$ cat src/rtl/traffic_light_controller.sv
`default_nettype none
// ============================================================================
// Module   : traffic_light_controller
// Purpose  : Moore FSM for a highway / country-road intersection. The highway
//            holds green until the side-road sensor x requests right-of-way,
//            then the light sequences highway yellow, all-red, road green and
//            road yellow before returning to highway green.
// Revision : 1.0 - initial release
//
// Ports    : clock  in   system clock, all state changes on the rising edge
//            clear  in   asynchronous active-high reset
//            x      in   side-road car sensor (1 = car waiting/present)
//            hwy    out  highway lamp  2'b00 RED, 2'b01 GREEN, 2'b10 YELLOW
//            road   out  road lamp, same encoding as hwy
//
// Params   : Y2R_DELAY      cycles in each yellow state (1..15)
//            R2G_DELAY      cycles in ALL_RED (1..15)
//            ROAD_MAX_GREEN road-green limit, timeout build only (1..255)
//
// Option   : define TLC_ROAD_TIMEOUT_EN to force ROAD_YELLOW after
//            ROAD_MAX_GREEN cycles of road green even while x stays 1.
// ============================================================================
module traffic_light_controller #(
    parameter int Y2R_DELAY      = 3,
    parameter int R2G_DELAY      = 2,
    parameter int ROAD_MAX_GREEN = 8
) (
    input  logic       clock,
    input  logic       clear,
    input  logic       x,
    output logic [1:0] hwy,
    output logic [1:0] road
);

    typedef enum logic [2:0] {
        HWY_GREEN   = 3'd0,
        HWY_YELLOW  = 3'd1,
        ALL_RED     = 3'd2,
        ROAD_GREEN  = 3'd3,
        ROAD_YELLOW = 3'd4
    } state_t;

    localparam logic [1:0] c_red    = 2'b00;
    localparam logic [1:0] c_green  = 2'b01;
    localparam logic [1:0] c_yellow = 2'b10;

    // A timed state exits on the edge where its counter reaches DELAY-1.
    localparam logic [3:0] c_y2r_last  = 4'(Y2R_DELAY - 1);
    localparam logic [3:0] c_r2g_last  = 4'(R2G_DELAY - 1);
    localparam logic [7:0] c_road_last = 8'(ROAD_MAX_GREEN - 1);

    state_t     state;
    logic [3:0] r_delay_cnt;

`ifdef TLC_ROAD_TIMEOUT_EN
    logic [7:0] r_road_cnt;
`else
    // The road-green limit has no effect in this build.
    logic       w_unused_road_last;
    assign w_unused_road_last = ^c_road_last;
`endif

    // ------------------------------------------------------------------------
    // State and counters. Counters default to zero every cycle and only
    // advance while the FSM stays in their state, so any state change
    // (including illegal-code recovery) leaves them cleared.
    // ------------------------------------------------------------------------
    always_ff @(posedge clock or posedge clear) begin
        if (clear) begin
            state       <= HWY_GREEN;
            r_delay_cnt <= 4'd0;
`ifdef TLC_ROAD_TIMEOUT_EN
            r_road_cnt  <= 8'd0;
`endif
        end else begin
            r_delay_cnt <= 4'd0;
`ifdef TLC_ROAD_TIMEOUT_EN
            r_road_cnt  <= 8'd0;
`endif
            case (state)
                HWY_GREEN: begin
                    if (x) begin
                        state <= HWY_YELLOW;
                    end
                end
                HWY_YELLOW: begin
                    if (r_delay_cnt == c_y2r_last) begin
                        state <= ALL_RED;
                    end else begin
                        r_delay_cnt <= r_delay_cnt + 4'd1;
                    end
                end
                ALL_RED: begin
                    if (r_delay_cnt == c_r2g_last) begin
                        state <= ROAD_GREEN;
                    end else begin
                        r_delay_cnt <= r_delay_cnt + 4'd1;
                    end
                end
                ROAD_GREEN: begin
`ifdef TLC_ROAD_TIMEOUT_EN
                    if (!x || (r_road_cnt == c_road_last)) begin
                        state <= ROAD_YELLOW;
                    end else begin
                        r_road_cnt <= r_road_cnt + 8'd1;
                    end
`else
                    if (!x) begin
                        state <= ROAD_YELLOW;
                    end
`endif
                end
                ROAD_YELLOW: begin
                    if (r_delay_cnt == c_y2r_last) begin
                        state <= HWY_GREEN;
                    end else begin
                        r_delay_cnt <= r_delay_cnt + 4'd1;
                    end
                end
                default: begin
                    state <= HWY_GREEN;
                end
            endcase
        end
    end

    // ------------------------------------------------------------------------
    // Lamp decode, straight from the state register so lamps change in the
    // same cycle as the state. Illegal codes show all-red until recovery.
    // ------------------------------------------------------------------------
    always_comb begin
        hwy  = c_red;
        road = c_red;
        case (state)
            HWY_GREEN:   hwy  = c_green;
            HWY_YELLOW:  hwy  = c_yellow;
            ROAD_GREEN:  road = c_green;
            ROAD_YELLOW: road = c_yellow;
            default: begin
                hwy  = c_red;
                road = c_red;
            end
        endcase
    end

endmodule
`default_nettype wire

$ cat config.mk
export PLATFORM = asap7
export DESIGN_NAME = traffic_light_controller
export DESIGN_NICKNAME = d
export VERILOG_FILES = /design/src/rtl/traffic_light_controller.sv
export SDC_FILE = /design/constraint.sdc
export NUM_CORES = 1
export LEC_CHECK = 0
export ABC_AREA = 1
export BUFFER_PORTS_ARGS = -buffer_cell BUFx2_ASAP7_75t_R
export CORE_ASPECT_RATIO = 1.25
export CORE_UTILIZATION = 35
export CORNER = BC
export CTS_BUF_LIST = BUFx16f_ASAP7_75t_R
export CTS_CLUSTER_SIZE = 14
export DETAILED_ROUTE_END_ITERATION = 7
export GPL_ROUTABILITY_DRIVEN = 1
export SLEW_MARGIN = 5
export SYNTH_ARGS = -nofsm -noshare
export SYNTH_HDL_FRONTEND = slang
export SYNTH_SLANG_ARGS = --single-unit
$ cat constraint.sdc
# times in ps, capacitances in fF
create_clock -name clock -period 160 [get_ports clock]
set_clock_uncertainty 5 [all_clocks]
set_input_delay 0 -clock clock [delete_from_list [all_inputs] [get_ports clock]]
set_output_delay 0 -clock clock [all_outputs]
set_load 10 [all_outputs]
---- Word-level counts from Yosys, hierarchy flattened ----
Cells that the tools add are included.
word-level totals
  logic and storage cells ................. 28
  memories kept ........................... 0
  bits in writable memories ............... 0
  output and inout port bits .............. 4
  input port bits ......................... 3
  register bits after elaboration ......... 7
  bits in read-only memories .............. 0
  bits in latches ......................... 0
operators by class
  reduce and logical (&&, ||, !) cells .... 3
  mux-type cells .......................... 11
  shift operators ......................... 0
  magnitude comparators ................... 0
  multiply operators ...................... 0
  $add $sub $neg .......................... 1
  divide/modulo/power cells ............... 0
  eq/ne operators ......................... 11
  bitwise gates (word level) .............. 0
operator list
  operator               count
  $mux W3                5
  $pmux W3 S5            1
  $ne A2 B2 Y1 const B   5
  $mux W4                2
  $pmux W2 S2            2
  $pmux W4 S2            1
  $eq A3 B2 Y1 const B   2
  $reduce_and A5 Y1      1
  $add A4 B1 Y4 const B  1
  $eq A4 B1 Y1 const B   1
  $eq A4 B2 Y1 const B   1
  $eq A3 B1 Y1 const B   1
  $eq A3 B3 Y1 const B   1
  $logic_not A3 Y1       1
  $reduce_or A2 Y1       1

---- Longest topological paths before layout ----
Gate-level depths: netlist (run 1).
  depth after elaboration ................. 3
  mapped depth ............................ 8
  depth with buffers taken out ............ 8

---- Least setup slack after synthesis (run 1) ----
No wires, ideal clock.
  path type ............................... reg-to-reg
  start ................................... reg state[0]
  end ..................................... reg state[1]
  period minus slack after synthesis ...... 184.7 ps
  path buffers ............................ 0
  setup slack ............................. -24.7 ps
  cell stages (with the launch flop) ...... 7
  arrival time ............................ 164.7 ps
  library setup time ...................... 15.0 ps
  required time ........................... 140.0 ps
  cell sequence ........................... DFFASRHQNx1 > INVx2 > NAND3x1 > INVx1 > AO21x1 > NOR3x1 > NOR2x2
on the way
  word-level cells in the longest chain between the ends .. 3
  elaborated cells between the ends (all ways) .. 12
  those cells by class .................... eq/ne (9); mux (1); reduce/logical (2)
ends and longest elaborated chain
  element                               line  text
  start, declared                       52    state_t state;
  start signal, assigned                70    state <= HWY_GREEN;
  start signal, assigned                83    state <= HWY_YELLOW;
  start signal, assigned                88    state <= ALL_RED;
  $eq A3 B1 Y1 (tied with other cells)  80    case (state)
  $ne A2 B2 Y1 (no line)                --
  $reduce_and A5 Y1 (no line)           --
Several ways; a longest one is shown, not always the timed one.
A chain may end at the register's enable or synchronous reset.

---- Final worst setup path (run 1) ----
  start ................................... reg state[1]
  end ..................................... reg state[0]
The elaborated chain is that of the path after synthesis.

==> results.json, run 1 <==
{
  "fill_cells": 135,
  "yosysUniqueCellTypes": 20,
  "cts_max_path_buffers": 2,
  "holdWs_ps": 8.10,
  "slew_viol_final": 0,
  "dp.cells": 126,
  "wl_um": 159,
  "cp_max_fo": 4,
  "cp_cell_sequence": "INVx4, OAI21x1, OAI21x1, OAI21x1, NOR3x1, NOR2x2",
  "port_buffers": 6,
  "dieArea_sq_um": 48.3,
  "routed.top_layer": "M5",
  "criticalPathCategory": "reg -> reg",
  "rsz0062_at_grt": "yes",
  "ios": 7,
  "regArea_sq_um": 2.65,
  "initial_core_util": 0.362,
  "outcome": "complete, but fails checks",
  "drt_first_iter_violations": 4,
  "die_y_um": 7.52,
  "dr_total_vias": 594,
  "synth.avg_cell_area_sq_um": 0.131,
  "wl_per_cell_um": 1.15,
  "tightest_slew_ps": 41.5,
  "place_congestion": 0.505,
  "cap_violations": 0,
  "endpoint_kind": "flop",
  "grt_pass1_vias": 623,
  "cts_tree": "built",
  "dr_wl_m4_um": 5,
  "p_leak_nw": 7.87,
  "violations": "negative setup slack",
  "ir_worst_vdd_mv": 17.4,
  "wl_m2_um": 48,
  "clock_latency_ps": 27,
  "required_ps": 168,
  "hold_class": "in -> reg",
  "die_w_um": 6.42,
  "stdcell_count": 138,
  "timing.final.ws_setup_ps": -6.52,
  "cpMostUsedCell": "OAI21x1",
  "syn_area_sq_um": 8.54,
  "dr_wl_m3_um": 95,
  "cts.htree.levels": 1,
  "core_sq_um": 23.6,
  "cts.clk_slew.worst_paths_ps": 6,
  "drc": 0,
  "synth_cells": 65,
  "rows": 20,
  "multi_input_area_sq_um": 4.96,
  "finalHoldViolations": 0,
  "grt_overflow_total": 0,
  "place_hpwl_um": 123,
  "min_period_ps": 167,
  "syn_to_final_growth_pct": 53.9,
  "power_density_nw_per_um2": 72900,
  "slowest_stage": "DFFASRHQNx1",
  "startpoint_type": "flop",
  "nets": 102,
  "layout_common_cells": "BUFx3 (13), INVx1 (10)",
  "diodes": 0,
  "period_share": 1.04,
  "ys.flop_type": "DFFASRHQNx1",
  "cts-root-buf": "BUFx16f",
  "layout_commonest_cell": "BUFx3",
  "yosys_warnings": 1,
  "clock_sinks": 7,
  "vias_per_cell": 4.30,
  "grt_pass1_wl_um": 260,
  "antenna_left": 0,
  "ys_seq_elements": 7,
  "timing.fmax_ghz": 6.01,
  "seq_area_frac_synth": 0.311,
  "layout-drive-gt1-share": 0.561,
  "async_flop_share": 1.00,
  "max_stage_delay_ps": 54,
  "grt_usage": 0.0460,
  "setup_violations": 4,
  "relSlewSlack": 0.870,
  "cp.arrival_ps": 175,
  "drt_first_pass_iters": 3,
  "numCtsBuffers": 3,
  "grt_max_degree": 6
}
-- power by group --
part	total [mW]	switching, mW	internal, mW
combinational	0.617	0.360	0.257
clock	0.216	0.0434	0.172
sequential	0.126	0.0304	0.0959
total	0.959	0.433	0.525
-- layer usage --
metal  up-vias  track usage
M7           -            0
M6           0            0
M5           0       0.0354
M4          10       0.0112
M3          17        0.107
M2         313       0.0688
M1         254            -
-- state kept, by name, summed over array words and instances (netlist names) --
| name | count |
|---|---|
| state | 3 |
| r_delay_cnt | 4 |
-- synthesized netlist by cell type, types with 2 or more instances --
master,instances,area [sq um]
INVx1,13,0.569
DFFASRHQNx1,7,2.65
NOR2x2,7,1.02
NAND2x2,6,0.875
AOI21x1,4,0.467
NAND2x1,4,0.350
NOR3x1,3,0.481
OA21x2,3,0.306
OAI21x1,3,0.350
AND2x2,2,0.175
AO21x1,2,0.175
INVx4,2,0.175
NOR2x1,2,0.175
-- critical path: cells and delay by family (launching register included) --
| family | cells | cell delay [ps] |
|---|---|---|
| DFF | 1 | 54 |
| AOI/OAI and AO/OA | 3 | 49 |
| and+or+nand+nor | 2 | 31 |
| buffers and inverters | 1 | 12 |
-- final cells by class --
cell class | instances | area share
tap | 40 | 0.0887
multi-input combinational | 40 | 0.377
timing repair buffer | 24 | 0.167
clock buffer | 3 | 0.0732
clock inverter | 1 | 0.00443
inverter | 16 | 0.0643
tie | 7 | 0.0233
sequential | 7 | 0.202
-- path summary, 6_finish.rpt --
check,to,depth (start not counted),from,slack (ps)
max reg2reg,state[0],6,state[1],-7
max in group asynchronous,r_delay_cnt[3],6,clear,110
min,state[2],5,x,8
min reg2reg,r_delay_cnt[0],1,r_delay_cnt[0],53
min in group asynchronous,state[2],5,clear,9
max,state[0],6,state[1],-7
-- what timing repair did --
| action | CTS | global route |
|---|---|---|
| setup buffers | 2 | 2 |
| endpoints found under the hold margin | 7 | 0 |
| gates resized for setup | 8 | 3 |
| endpoints found under the setup margin | 7 | 7 |
| gates cloned | 0 | 0 |
| pin swaps | 2 | 1 |
| hold buffers | 4 | 0 |
-- per-stage QoR --
stage / power [mW] / setup TNS (ps) / worst slack [ps] / cell area (sq um) / util
final: 0.959 / -17.1 / -6.52 / 13.2 / 0.557
after global routing: 0.987 / -36.0 / -11.5 / 13.2 / 0.557
after CTS: 0.929 / -14.5 / -4.66 / 12.8 / 0.544
after detailed placement: 0.677 / -38.6 / -12.4 / 11.2 / 0.472
after global placement: 0.676 / -37.8 / -11.9 / 11.2 / 0.472
after floorplan: 0.571 / -73.6 / -24.6 / 8.82 / -
-- cells by family after synthesis --
family / after synthesis / synth area share
AOI/OAI and AO/OA: 13 / 0.166
xor gates and xnor gates: 1 / 0.0188
buffers and inverters: 17 / 0.111
DFF: 7 / 0.311
other: 1 / 0.00512
and+or+nand+nor: 26 / 0.389
(Power assumes the default switching activity.)
==> run 2: changes to the inputs <==
Settings changed: ABC_AREA 1 to 0, CORE_ASPECT_RATIO 1.25 to default.
==> results.json, run 2 <==
{
  "busiest_layer": "M2",
  "cp_max_fo": 5,
  "antenna_left": 0,
  "rsz0062_at_grt": "no",
  "regArea_sq_um": 2.65,
  "initial_core_util": 0.362,
  "min_period_ps": 151,
  "ys.flop_type": "DFFASRHQNx1",
  "yosys_warnings": 1,
  "vias_per_cell": 4.75,
  "criticalPathCategory": "reg -> out",
  "drt_first_iter_violations": 6,
  "place_congestion": 0.457,
  "synth.most_common_cell": "DFFASRHQNx1",
  "dp_slack_ps": 15.6,
  "diodes": 0,
  "grt_pass1_wl_um": 189,
  "switchingPower_mw": 0.241,
  "drc": 0,
  "syn_area_sq_um": 6.84,
  "timing.setup.tns_ps": 0,
  "synth_cells": 50,
  "slew_viol_final": 0,
  "rows": 16,
  "dieArea_sq_um": 41.2,
  "gr-usage-m4": 0.00505,
  "syn_to_final_growth_pct": 43.9,
  "p_clk_frac": 0.320,
  "layout_common_cells": "BUFx2 (9), INVx1 (7), DFFASRHQNx1 (7), TIEHIx1 (7)",
  "synth_area_leaders": "DFFASRHQNx1 (39%), OA21x2 (9.0%), AND3x1 (7.7%)",
  "finalHoldViolations": 0,
  "tightest_slew_ps": 44.1,
  "cts-root-buf": "BUFx16f",
  "combPwrFrac": 0.514,
  "grt_pass1_vias": 443,
  "utilization": 0.521,
  "synth.avg_cell_area_sq_um": 0.137,
  "required_ps": 155,
  "setup_violations": 0,
  "post_cts_resized": 0,
  "yosysUniqueCellTypes": 21,
  "timing.final.ws_setup_ps": 8.84,
  "placed_area_sq_um": 8.35,
  "grt_overflow_total": 0,
  "place_hpwl_um": 82.8,
  "layout_commonest_cell": "BUFx2",
  "nets": 76,
  "wl_per_cell_um": 1.11,
  "hold_class": "in -> async",
  "holdWs_ps": 0.578,
  "yosysTopAreaCellShare": 0.388,
  "clock_sinks": 7,
  "async_flop_share": 1.00,
  "core_sq_um": 18.9,
  "intPower_mw": 0.423,
  "yosysTopAreaCell": "DFFASRHQNx1",
  "cts_tree": "built",
  "multi_input_area_sq_um": 3.38,
  "power_switching_share": 0.363,
  "grt_usage": 0.0389,
  "dr_total_vias": 494,
  "p_seq_frac": 0.166,
  "cts_max_path_buffers": 2,
  "reg_top3": "r_delay_cnt: 4 flops, state: 3 flops",
  "largest_reg_flops": 4,
  "relSlewSlack": 0.862,
  "wl_um": 115,
  "cp.arrival_ps": 146,
  "die_w_um": 6.42,
  "timing.fmax_ghz": 6.62,
  "startpoint_type": "flop",
  "ys_seq_elements": 7,
  "die_y_um": 6.42,
  "outcome": "completed",
  "grt_use_m3": 0.0694,
  "ios": 7,
  "drt_first_pass_iters": 2,
  "period_share": 0.945,
  "cts.htree.levels": 1,
  "numCtsBuffers": 3,
  "synth_common_cells": "DFFASRHQNx1 (7), AND3x1 (6), INVx1 (6), OA21x2 (6)",
  "clock_latency_ps": 27,
  "p_leak_nw": 5.77,
  "top_register": "r_delay_cnt",
  "rrSetupSlack_ps": 9,
  "grt_max_degree": 8,
  "endpoint_kind": "output port",
  "port_buffers": 6,
  "seq_area_frac_synth": 0.388,
  "m2_usage": 0.0758,
  "layout-drive-gt1-share": 0.486,
  "final_area_sq_um": 9.84,
  "cts.clk_slew.worst_paths_ps": 6,
  "ir_worst_vdd_mv": 21.0,
  "fill_cells": 99,
  "power_density_nw_per_um2": 67400,
  "cap_violations": 0
}
==> run 2: changes by cell type in the layout (fill, tap and decap cells not counted), moves of 3 or more <==
cell / delta
BUFx3: -8
NOR2x2: -7
NAND2x2: -6
AND3x1: +5
AOI21x1: -4
INVx2: -4
INVx1: -3
NAND2x1: -3
NOR3x1: -3
OA21x2: +3
==> run 2: cell families after synthesis <==
family                    Yosys count  synth area share
buffers and inverters              10             0.111
xor gates and xnor gates            2            0.0490
other                               1           0.00640
and+or+nand+nor                    17             0.241
AOI/OAI and AO/OA                  13             0.205
DFF                                 7             0.388
==> run 2: per-layer routing <==
| layer | part of all wire | wire (um) | vias up |
|---|---|---|---|
| M7 | 0 | 0 | - |
| M1 | - | - | 201 |
| M3 | 0.46 | 53 | 20 |
| M6 | 0 | 0 | 0 |
| M2 | 0.40 | 46 | 264 |
| M5 | 0.087 | 10 | 0 |
| M4 | 0.035 | 4 | 9 |
==> run 2: power by group through the flow <==
stage	Clock [mW]	Sequential [mW]	Combinational (mW)
3_5_place_dp	0	0.121	0.310
6_report	0.213	0.110	0.341
2_1_floorplan	0	0.105	0.298
5_1_grt	0.216	0.112	0.351
4_1_cts	0.214	0.113	0.333
3_3_place_gp	0	0.121	0.312
==> run 2: timing repair <==
| action | CTS | global route |
|---|---|---|
| hold buffers | 3 | 0 |
| setup buffers | 2 | 1 |
| endpoints found under the setup margin | 2 | 1 |
| hold endpoints to repair | 8 | 0 |
==> run 2: cell type report <==
cell class	count	area share
multi-input cells	32	0.344
inverters	7	0.0326
flip-flops and latches	7	0.270
repair buffers	15	0.126
clock inverters	1	0.00444
clock buffers	3	0.0978
well taps	32	0.0948
tie cells	7	0.0311
==> run 2: critical path: stages, from the launching register on <==
cell and delay (ps):
DFFASRHQNx1 48, BUFx6f 19, NOR2x1 10, AND2x2 16
BUFx2 25
==> run 2: path summary, 6_finish.rpt <==
check                           depth (start not counted)              to            from
worst min register to register                          1  r_delay_cnt[0]  r_delay_cnt[0]
min in group clock                                      5        state[2]               x
worst max register to register                          5  r_delay_cnt[1]        state[1]
worst max-delay path                                    4         road[0]        state[1]
worst min-delay path                                    4        state[2]           clear
max in group asynchronous                               4  r_delay_cnt[2]           clear
==> run 2: stage by stage <==
stage               total power, mW  instances
finish                        0.664        104
global route                  0.679        104
CTS                           0.660        103
detailed placement            0.431         94
global placement              0.433         94
floorplan                     0.403         56
